**src/rtl/fpmul_regs_pkg.sv**
```systemverilog
// Register map constants and driver state encoding shared by the
// FP-multiplier register block, its bus driver and software headers.
package fpmul_regs_pkg;

  localparam logic [1:0] ADDR_OPA      = 2'b00;
  localparam logic [1:0] ADDR_OPB      = 2'b01;
  localparam logic [1:0] ADDR_CTRL_RES = 2'b10;
  localparam logic [1:0] ADDR_STAT     = 2'b11;

  localparam int START_BIT = 16;
  localparam int DONE_BIT  = 0;
  localparam int FLAG_LSB  = 8;
  localparam int FLAG_W    = 6;

  localparam logic [31:0] START_WORD = 32'h1 << START_BIT;

  typedef enum logic [2:0] {
    ST_IDLE,
    ST_WR_A,
    ST_WR_B,
    ST_WR_GO,
    ST_SETTLE,
    ST_POLL,
    ST_RD_RES,
    ST_RESP
  } drv_state_e;

endpackage

```
**src/rtl/fpmul_bus_driver.sv**
```systemverilog
// Bus initiator for the FP-multiplier register block: takes an operand pair,
// writes OpA/OpB/start, polls status for done, reads the product and returns
// it with the exception flags on a valid/ready response port.
// Optional poll timeout: define FPMUL_DRV_TIMEOUT_EN.
module fpmul_bus_driver
  import fpmul_regs_pkg::*;
#(
  parameter int TIMEOUT_CYCLES = 255
) (
  input  logic              clk,
  input  logic              rst,
  input  logic              cmd_valid,
  output logic              cmd_ready,
  input  logic [31:0]       cmd_a,
  input  logic [31:0]       cmd_b,
  output logic              rsp_valid,
  input  logic              rsp_ready,
  output logic [31:0]       rsp_p,
  output logic [FLAG_W-1:0] rsp_flags,
  output logic              rsp_timeout,
  output logic [1:0]        A,
  output logic              WE,
  output logic [31:0]       WData,
  input  logic [31:0]       RData,
  output logic              busy
);

  if (TIMEOUT_CYCLES < 1) begin : g_bad_timeout
    $error("TIMEOUT_CYCLES must be at least 1");
  end

  drv_state_e        state_q, state_d;
  logic [31:0]       a_q, b_q, p_q;
  logic [FLAG_W-1:0] flags_q;
  logic              done_seen;
  logic              timeout_fire;

  assign done_seen = RData[DONE_BIT];

`ifdef FPMUL_DRV_TIMEOUT_EN
  localparam int CNT_W = ($clog2(TIMEOUT_CYCLES + 1) < 8) ? 8 : $clog2(TIMEOUT_CYCLES + 1);

  logic [CNT_W-1:0] poll_cnt_q;
  logic             timeout_q;

  // Abort on the last permitted POLL cycle that still shows no done.
  assign timeout_fire = (state_q == ST_POLL) && !done_seen &&
                        (poll_cnt_q == CNT_W'(TIMEOUT_CYCLES - 1));

  // Poll-cycle counter and the sticky abort indication for the response.
  always_ff @(posedge clk) begin
    if (rst) begin
      poll_cnt_q <= '0;
      timeout_q  <= 1'b0;
    end else begin
      if (state_q == ST_SETTLE) begin
        poll_cnt_q <= '0;
      end else if (state_q == ST_POLL && !done_seen) begin
        poll_cnt_q <= poll_cnt_q + 1'b1;
      end
      if (state_q == ST_IDLE && cmd_valid) begin
        timeout_q <= 1'b0;
      end else if (timeout_fire) begin
        timeout_q <= 1'b1;
      end
    end
  end

  assign rsp_timeout = timeout_q;
`else
  assign timeout_fire = 1'b0;
  assign rsp_timeout  = 1'b0;
`endif

  // State register plus operand, product and flag capture.
  always_ff @(posedge clk) begin
    if (rst) begin
      // NOTE: every register in a clocked process uses <= so all of them
      // update from the same pre-edge values, whatever the statement order.
      state_q <= ST_IDLE;
      a_q     <= '0;
      b_q     <= '0;
      p_q     <= '0;
      flags_q <= '0;
    end else begin
      state_q <= state_d;
      case (state_q)
        ST_IDLE: begin
          if (cmd_valid) begin
            a_q <= cmd_a;
            b_q <= cmd_b;
          end
        end
        ST_POLL: begin
          if (done_seen) begin
            flags_q <= RData[FLAG_LSB +: FLAG_W];
          end else if (timeout_fire) begin
            p_q     <= '0;
            flags_q <= '0;
          end
        end
        ST_RD_RES: p_q <= RData;
        default: ;
      endcase
    end
  end

  // Next-state logic and Moore bus/handshake outputs.
  always_comb begin
    // NOTE: every output gets a default before the case so no path leaves
    // one unassigned, which would otherwise infer a latch.
    state_d = state_q;
    A       = ADDR_OPA;
    WE      = 1'b0;
    WData   = '0;
    case (state_q)
      ST_IDLE: begin
        if (cmd_valid) state_d = ST_WR_A;
      end
      ST_WR_A: begin
        A       = ADDR_OPA;
        WE      = 1'b1;
        WData   = a_q;
        state_d = ST_WR_B;
      end
      ST_WR_B: begin
        A       = ADDR_OPB;
        WE      = 1'b1;
        WData   = b_q;
        state_d = ST_WR_GO;
      end
      ST_WR_GO: begin
        A       = ADDR_CTRL_RES;
        WE      = 1'b1;
        WData   = START_WORD;
        state_d = ST_SETTLE;
      end
      // One idle status read so a Done left over from the previous
      // operation has been cleared by the start write before polling.
      ST_SETTLE: begin
        A       = ADDR_STAT;
        state_d = ST_POLL;
      end
      ST_POLL: begin
        A = ADDR_STAT;
        if (done_seen)         state_d = ST_RD_RES;
        else if (timeout_fire) state_d = ST_RESP;
      end
      ST_RD_RES: begin
        A       = ADDR_CTRL_RES;
        state_d = ST_RESP;
      end
      ST_RESP: begin
        if (rsp_ready) state_d = ST_IDLE;
      end
      default: state_d = ST_IDLE;
    endcase
  end

  assign cmd_ready = (state_q == ST_IDLE);
  assign busy      = (state_q != ST_IDLE);
  assign rsp_valid = (state_q == ST_RESP);
  assign rsp_p     = p_q;
  assign rsp_flags = flags_q;

endmodule

```
**config.mk**
```make
export PLATFORM = asap7
export DESIGN_NAME = fpmul_bus_driver
export DESIGN_NICKNAME = d
export VERILOG_FILES = /design/src/rtl/fpmul_regs_pkg.sv /design/src/rtl/fpmul_bus_driver.sv
export SDC_FILE = /design/constraint.sdc
export NUM_CORES = 1
export LEC_CHECK = 0
export BUFFER_PORTS_ARGS = -buffer_cell BUFx2_ASAP7_75t_R
export CORE_AREA = 1.5 1.5 12.2 14.5
export CORNER = TC
export DETAILED_ROUTE_END_ITERATION = 7
export DIE_AREA = 0 0 13.7 16
export GPL_ROUTABILITY_DRIVEN = 0
export PLACE_DENSITY = 0.8
export SLEW_MARGIN = 10
export SYNTH_ARGS = -nofsm -noshare
export SYNTH_HDL_FRONTEND = slang
export SYNTH_SLANG_ARGS = --single-unit
export TNS_END_PERCENT = 20
```
**constraint.sdc**
```tcl
# times in ps, capacitances in fF
create_clock -name clk -period 220 [get_ports clk]
set_input_delay 11 -clock clk [delete_from_list [all_inputs] [get_ports clk]]
set_output_delay 11 -clock clk [all_outputs]
set_load 1 [all_outputs]
```
=== Word-level counts from Yosys, hierarchy flattened ===
Index checks and enable logic that the tools add are counted.

* Register bits: 105
* Bits of input ports: 100
* Output and inout port bits: 77
* Logic and storage cells: 31

* Reduce and logical (&&, ||, !) cells: 8
* Multiplexer cells: 8
* Equality and inequality tests: 10

{| class="wikitable"
|+ Operator list
! kind !! count
|-
| $pmux W32 S3 || 1
|-
| $pmux W3 S8 || 1
|-
| $eq A3 B3 Y1 const B || 4
|-
| $mux W3 || 3
|-
| $eq A3 B2 Y1 const B || 2
|-
| $mux W6 || 1
|-
| $pmux W2 S3 || 1
|-
| $ne A2 B2 Y1 const B || 2
|-
| $reduce_and A2 Y1 || 2
|-
| $reduce_or A2 Y1 || 2
|-
| $eq A3 B1 Y1 const B || 1
|-
| $logic_not A3 Y1 || 1
|-
| $reduce_and A3 Y1 || 1
|-
| $reduce_bool A3 Y1 || 1
|-
| $reduce_or A3 Y1 || 1
|-
| $ne A2 B1 Y1 const B || 1
|-
| $mux W1 || 1
|}

=== Logic depth before layout (Yosys ltp) ===
Gate-level depths: netlist of the first run.

* Word-level depth: 3
* Depth in mapped cells: 6
* Mapped depth without buffers: 3

=== Worst setup path before layout of the first run ===
No wires, ideal clock.

* Path type: reg-to-reg
* From: reg state_q[0]
* To: reg a_q[10]
* Clock period less this slack: 213.3 ps
* Cell stages (with the launch flop): 7
* Setup time: 20.1 ps
* Data arrival time: 193.2 ps
* Slack: 6.7 ps
* Data required time: 199.9 ps
* Cell sequence: DFFHQNx1 BUFx6f AND4x1 BUFx6f BUFx6f OR2x2 OA211x2

* Cells in the longest elaborated chain, start to end: 2

{| class="wikitable"
|+ RTL lines
! item !! RTL line !! source
|-
| start: declaration || fpmul_bus_driver.sv:32 || <nowiki>drv_state_e state_q, state_d;</nowiki>
|-
| start signal: assignment || fpmul_bus_driver.sv:86 || <nowiki>state_q <= state_d;</nowiki>
|-
| $logic_not A3 Y1 || fpmul_bus_driver.sv:87 || <nowiki>case (state_q)</nowiki>
|-
| $reduce_and A2 Y1 (no line) || -- ||
|-
| end signal: assignment || fpmul_bus_driver.sv:90 || <nowiki>a_q <= cmd_a;</nowiki>
|-
| end: declaration || fpmul_bus_driver.sv:33 || <nowiki>logic [31:0] a_q, b_q, p_q;</nowiki>
|}

Every way passes these cells.
A chain may end at the register's enable or synchronous reset.

=== Worst setup path after layout of the first run ===
* From: reg state_q[1]
* To: out WData[5]

* Cells in the longest elaborated chain, start to end: 2

{| class="wikitable"
|+ RTL lines
! item !! RTL line !! source
|-
| $eq A3 B2 Y1 or $eq A3 B1 Y1 (tied branches) || fpmul_bus_driver.sv:116 || <nowiki>case (state_q)</nowiki>
|-
| $pmux W32 S3 * || fpmul_bus_driver.sv:116 ||
|-
| end: declaration || fpmul_bus_driver.sv:23 || <nowiki>output logic [31:0] WData,</nowiki>
|}

Mark *: on every way between the ends. The rest lies on a longest branch, timed or not.

==> results of run 1 <==
==> cell type report <==
class	instances	area, sq um
Tie cell	1	0.0437
Inverter	108	4.78
Clock buffer	10	1.36
Multi-Input combinational cell	261	28.7
Clock inverter	6	0.962
Tap cell	94	2.74
Sequential cell	105	30.6
Fill cell	606	35.6
Timing Repair Buffer	381	30.2
==> critical path: stages (launching register included) <==
cell,delay (ps)
DFFHQNx1,59
BUFx3,27
OR3x2,47
BUFx6f,31
OAI22x1,15
BUFx3,21
==> metrics by stage <==
| step | cell area, sq um | hold slack [ps] | instances | setup slack, ps | TNS (ps) |
|---|---|---|---|---|---|
| 3_5_place_dp | 83.2 | 27.1 | 779 | -0.0748 | -0.0748 |
| 2_1_floorplan | 69.0 | 6.69 | 526 | 6.72 | 0 |
| 4_1_cts | 98.8 | -14.0 | 960 | -65.8 | -2989 |
| 5_1_grt | 99.4 | 0.124 | 966 | -77.5 | -4304 |
| 6_report | 99.4 | 3.57 | 966 | -64.0 | -3361 |
| 3_3_place_gp | 83.2 | 26.5 | 779 | -0.410 | -0.410 |
==> logic make-up (layout without fill, tap and decap cells) <==
| family | count (synthesis) | after routing | share of synthesized area |
|---|---|---|---|
| AOI/OAI and AO/OA | 145 | 145 | 0.257 |
| buffers and inverters | 159 | 505 | 0.143 |
| DFF | 105 | 105 | 0.444 |
| other | 1 | 1 | 0.000634 |
| and+or+nand+nor | 116 | 116 | 0.155 |
==> state kept, by name, indices dropped and copies added, names as in the netlist <==
register,flops
state_q,3
rsp_p,32
a_q,32
b_q,32
rsp_flags,6
==> report_power, final <==
part	internal (mW)	switching, mW
Sequential	0.626	0.0337
Clock	0.135	0.205
Combinational	0.233	0.162
==> repair_timing <==
action | CTS | global route
hold buffers | 161 | 6
cloned | 2 | 0
pin swaps | 67 | 31
setup buffers | 2 | 0
endpoints found under the hold margin | 105 | 7
endpoints found under the setup margin | 50 | 139
gates resized for setup | 57 | 4
==> metal layers <==
| layer | vias to the layer above | track usage |
|---|---|---|
| M4 | 94 | 0.0529 |
| M1 | 2461 | - |
| M6 | 0 | 0 |
| M7 | - | 0 |
| M3 | 467 | 0.213 |
| M2 | 3266 | 0.209 |
| M5 | 0 | 0.0370 |
==> final timing paths <==
check	to	slack (ps)	cells after the start
hold / removal	b_q[31]$_SDFFE_PP0P_	4	4
setup / recovery	WData[5]	-64	5
setup reg to reg	b_q[26]$_SDFFE_PP0P_	-22	5
hold reg to reg	rsp_p[22]$_SDFFE_PP0P_	75	2
==> cells in the final DEF (no fill, tap or decap), types with 3 or more instances in the layout <==
cell,count
OA211x2,104
DFFHQNx1,105
BUFx4,9
INVx3,4
BUFx6f,19
OA21x2,5
INVx1,105
OR4x1,33
OR2x2,64
BUFx3,52
OR3x1,6
NOR2x1,3
OAI22x1,31
BUFx4f,3
BUFx2,306
==> results.toml, run 1 <==
[sta]
min_period_ps = 284
fin_crit_sh = 1.29
fin_ws_ps = -64.0
fmax_ghz = 3.52
skew_ps = 4.17
hold_violations = 0
tightest_slew_ps = 85.1
finalMaxSlewViolations = 0
relSlewSlack = 0.734
finalSetupViolCount = 134
rsz0062_at_grt = "yes"

[clock_network]
cts_tree = "built"
clockBufferDepth = 2
clkTransAtPathRegs_ps = 33
clock_sinks = 105
clock_latency_ps = 67
htree_levels = 3
cts_made_buffers = 9
clockRootBuffer = "BUFx4"

[floorplanning]
io_pins = 177
dieWidth_microns = 13.7
coreArea_sq_um = 135
initial_core_util = 0.511
die-area_sq_um = 219
fp-row-count = 47
die_h_microns = 16

[logic_synthesis]
syn_inst = 526
synthTopCellsByArea = "DFFHQNx1, OA211x2, OR2x2, INVx1, OAI22x1"
synth-seq-cells = 105
yosys.cell_types.count = 22
synth_area_sq_um = 69.0
yosysMostFrequentCell = "INVx1"
synth_top_area_share = 0.444
async_flop_share = 0
yosys-top-cells-count = "INVx1, DFFHQNx1, OA211x2"
synth_nets = 626
yosysSeqAreaShare = 0.444
yosysWarnings = 1
ys.flop_type = "DFFHQNx1"
yosysTopAreaCell = "DFFHQNx1"
avgSynthCellArea_sq_um = 0.131

[cells_and_area]
antenna_cells = 0
areaGrowthSynthToFinish_pct = 44.0
final_nets = 967
drive_above_1_share = 0.664
fin_util = 0.736

[routing]
via_count = 6288
first_pass_iters = 4
vias_per_cell = 6.51
ant_nets = 0
routed_wl_microns = 1950
dr.max_layer_used = "M5"
wl_m2_microns = 658
drt-initial-drc-count = 93
drcViolationCount = 0
m3_length_microns = 942
dr_wl_m4_microns = 255
post_drt_wl_per_cell_microns = 2.01

[worst_hold_path]
hold_path.class = "input port to register"
min_from = "cmd_b[31]"

[global_routing]
grt_usage = 0.105
grt_start_max_net_pins = 39
grt_pass1_vias = 6179
gr-total-overflow = 0
grt_pass1_wl_microns = 3080

[placed_design]
io_buffer_count = 175
hpwl_microns = 1270

[status]
violations = "negative setup slack"
status = "finished, violations left"

[critical_path]
crit_required_ps = 209
crit_start = "state_q[1]$_SDFFE_PP0P_"
end_kind = "output pin"
crit_type = "register to output pin"
arrival_ps = 273
startpoint_type = "register"
reg2reg_from = "state_q[0]$_SDFFE_PP0P_"
cp_max_fo = 11

[run]
cap_violations = 0

[power_and_ir_drop]
power.leakage_nw = 96.2
peakVddDrop_uv = 9940
p_per_area_nw_per_um2 = 14000
finalPower_mw = 1.39
No activity file was read; power rests on OpenSTA's default activity.
==> run 2: changes to the inputs <==
--- a/config.mk
+++ b/config.mk
@@ -6,12 +6,14 @@
 export NUM_CORES = 1
 export LEC_CHECK = 0
 export BUFFER_PORTS_ARGS = -buffer_cell BUFx2_ASAP7_75t_R
-export CORE_AREA = 1.5 1.5 12.2 14.5
+export CELL_PAD_IN_SITES_DETAIL_PLACEMENT = 0
+export CELL_PAD_IN_SITES_GLOBAL_PLACEMENT = 1
+export CORE_AREA = 1.5 1.5 13.6 16.2
 export CORNER = TC
 export DETAILED_ROUTE_END_ITERATION = 7
-export DIE_AREA = 0 0 13.7 16
+export DIE_AREA = 0 0 15.1 17.7
 export GPL_ROUTABILITY_DRIVEN = 0
-export PLACE_DENSITY = 0.8
+export PLACE_DENSITY_LB_ADDON = 0.1
 export SLEW_MARGIN = 10
 export SYNTH_ARGS = -nofsm -noshare
 export SYNTH_HDL_FRONTEND = slang
==> run 2 against run 1 <==
  * The run still ends with negative setup slack unresolved
  * Combinational power down 2%
  * Maximum frequency is 0.92% lower
  * Sequential cell count unchanged
  * Clock power is 9.4% higher
  * Clock skew decreased by 0.30 ps
  * Utilization fell by 17 points
  * Hold slack improved by 0.58 ps
  * Non-clock buffer count rose by 2
  * Register-to-register slack better by 2 ps
  * Setup slack lost 2.6 ps
  * Cell count grew 1.7%
==> results.toml, run 2 (synthesis results as in run 1) <==
[routing]
first_pass_iters = 4
ant_nets = 0
m3_length_microns = 871
routed_wl_microns = 1850
via_count = 6035
drt-initial-drc-count = 116
vias_per_cell = 6.15
dr_wl_m4_microns = 145
drcViolationCount = 0
wl_m2_microns = 712
post_drt_wl_per_cell_microns = 1.88

[global_routing]
grt_pass1_wl_microns = 2900
grt_usage = 0.0822
grt_start_max_net_pins = 60
grt_pass1_vias = 6019
gr-total-overflow = 0

[cells_and_area]
areaGrowthSynthToFinish_pct = 44.5
final_nets = 969
antenna_cells = 0
final_cell_mix = "BUFx2, INVx1, DFFHQNx1, OA211x2, OR2x2"
fin_util = 0.568
final_common_cell = "BUFx2"
drive_above_1_share = 0.665

[critical_path]
arrival_ps = 276
r2r_cells = 5
reg2reg_from = "state_q[2]$_SDFFE_PP0P_"
r2r_slack_ps = -20
crit_start = "state_q[0]$_SDFFE_PP0P_"
startpoint_type = "register"
path_cells = "BUFx3 > INVx2 > OR3x2 > BUFx10 > OAI22x1 > BUFx3"
crit_type = "register to output pin"
cp_max_fo = 9
crit_path_max_incr_delay_ps = 59
end_kind = "output pin"
slowest_stage = "DFFHQNx1"
crit_required_ps = 209
cpMostUsedCell = "BUFx3"
timing.rr.end = "a_q[30]$_SDFFE_PP0P_"

[sta]
fmax_ghz = 3.49
tightest_slew_ps = 96.7
skew_ps = 3.87
hold_violations = 0
fin_ws_ps = -66.6
rsz0062_at_grt = "yes"
relSlewSlack = 0.698
finalMaxSlewViolations = 0
fin_crit_sh = 1.30
min_period_ps = 287
finalSetupViolCount = 104

[floorplanning]
dieWidth_microns = 15.1
coreArea_sq_um = 176
die_h_microns = 17.7
io_pins = 177
die-area_sq_um = 267
fp-row-count = 54
initial_core_util = 0.393

[power_and_ir_drop]
p_per_area_nw_per_um2 = 14200
power.leakage_nw = 96.5
peakVddDrop_uv = 4330
finalPower_mw = 1.42

[status]
violations = "negative setup slack"
status = "finished, violations left"

[clock_network]
cts_made_buffers = 9
clockRootBuffer = "BUFx4"
clock_sinks = 105
clkTransAtPathRegs_ps = 31
htree_levels = 3
clock_latency_ps = 66
cts_tree = "built"
clockBufferDepth = 2

[worst_hold_path]
min_from = "cmd_a[5]"
hold_path.class = "input port to register"
holdPathEnd = "a_q[5]$_SDFFE_PP0P_"
min_path_cells = 4

[placed_design]
hpwl_microns = 1270
io_buffer_count = 175

[run]
cap_violations = 0
==> run 2: changes by cell type in the layout (fill, tap and decap cells not counted), sizes merged <==
cell and delta:
BUF +6, CKINVDC -2, INV -2
==> run 2: power by group <==
part	switching [mW]	internal (mW)
Combinational	0.156	0.233
Sequential	0.0327	0.626
Clock	0.189	0.182
==> run 2: final cells by class <==
type | instances | area [sq um]
well taps | 108 | 3.15
multi-input cells | 261 | 28.7
fillers | 982 | 75.8
inverters | 108 | 4.77
clock buffers | 14 | 2.01
flip-flops and latches | 105 | 30.6
repair buffers | 383 | 30.3
clock inverters | 2 | 0.175
tie cells | 1 | 0.0437
==> run 2: timing repair <==
item / in CTS / in global routing
gates resized for setup: 23 / 29
setup buffers: 4 / 0
endpoints found under the setup margin: 38 / 114
gates cloned: 1 / 1
pin swaps: 21 / 20
hold endpoints to repair: 104 / 9
hold buffers: 163 / 9
==> run 2: critical path, delay by kind of cell (launching register included) <==
family	cells	cell delay, ps
buf+inv	4	84
simple gates	1	47
flops	1	59
compound gates	1	14
==> run 2: metal layers <==
| layer | vias up | part of all wire | track usage |
|---|---|---|---|
| M3 | 319 | 0.47 | 0.161 |
| M2 | 3132 | 0.38 | 0.174 |
| M6 | 0 | 0 | 0 |
| M5 | 4 | 0.064 | 0.0355 |
| M4 | 115 | 0.078 | 0.0323 |
| M1 | 2465 | - | - |
| M7 | - | 0 | 0 |
==> run 2: worst max path at each step <==
stage | end | slack (ps)
3_3_place_gp | rsp_p[3]$_SDFFE_PP0P_ | 4
3_5_place_dp | b_q[13]$_SDFFE_PP0P_ | 2
2_1_floorplan | a_q[10]$_SDFFE_PP0P_ | 7
6_report | WData[6] | -67
4_1_cts | WData[19] | -66
5_1_grt | WData[6] | -78
==> run 2: per-stage QoR <==
stage / instance area (sq um) / setup slack, ps / cells / hold slack (ps) / TNS (ps)
2_1_floorplan: 69.0 / 6.72 / 526 / 6.69 / 0
3_3_place_gp: 83.0 / 3.78 / 788 / 26.9 / 0
3_5_place_dp: 83.0 / 1.96 / 788 / 27.5 / 0
4_1_cts: 98.1 / -66.1 / 972 / -12.0 / -2589
5_1_grt: 99.7 / -77.5 / 982 / 0.0367 / -3840
6_report: 99.7 / -66.6 / 982 / 4.15 / -3061
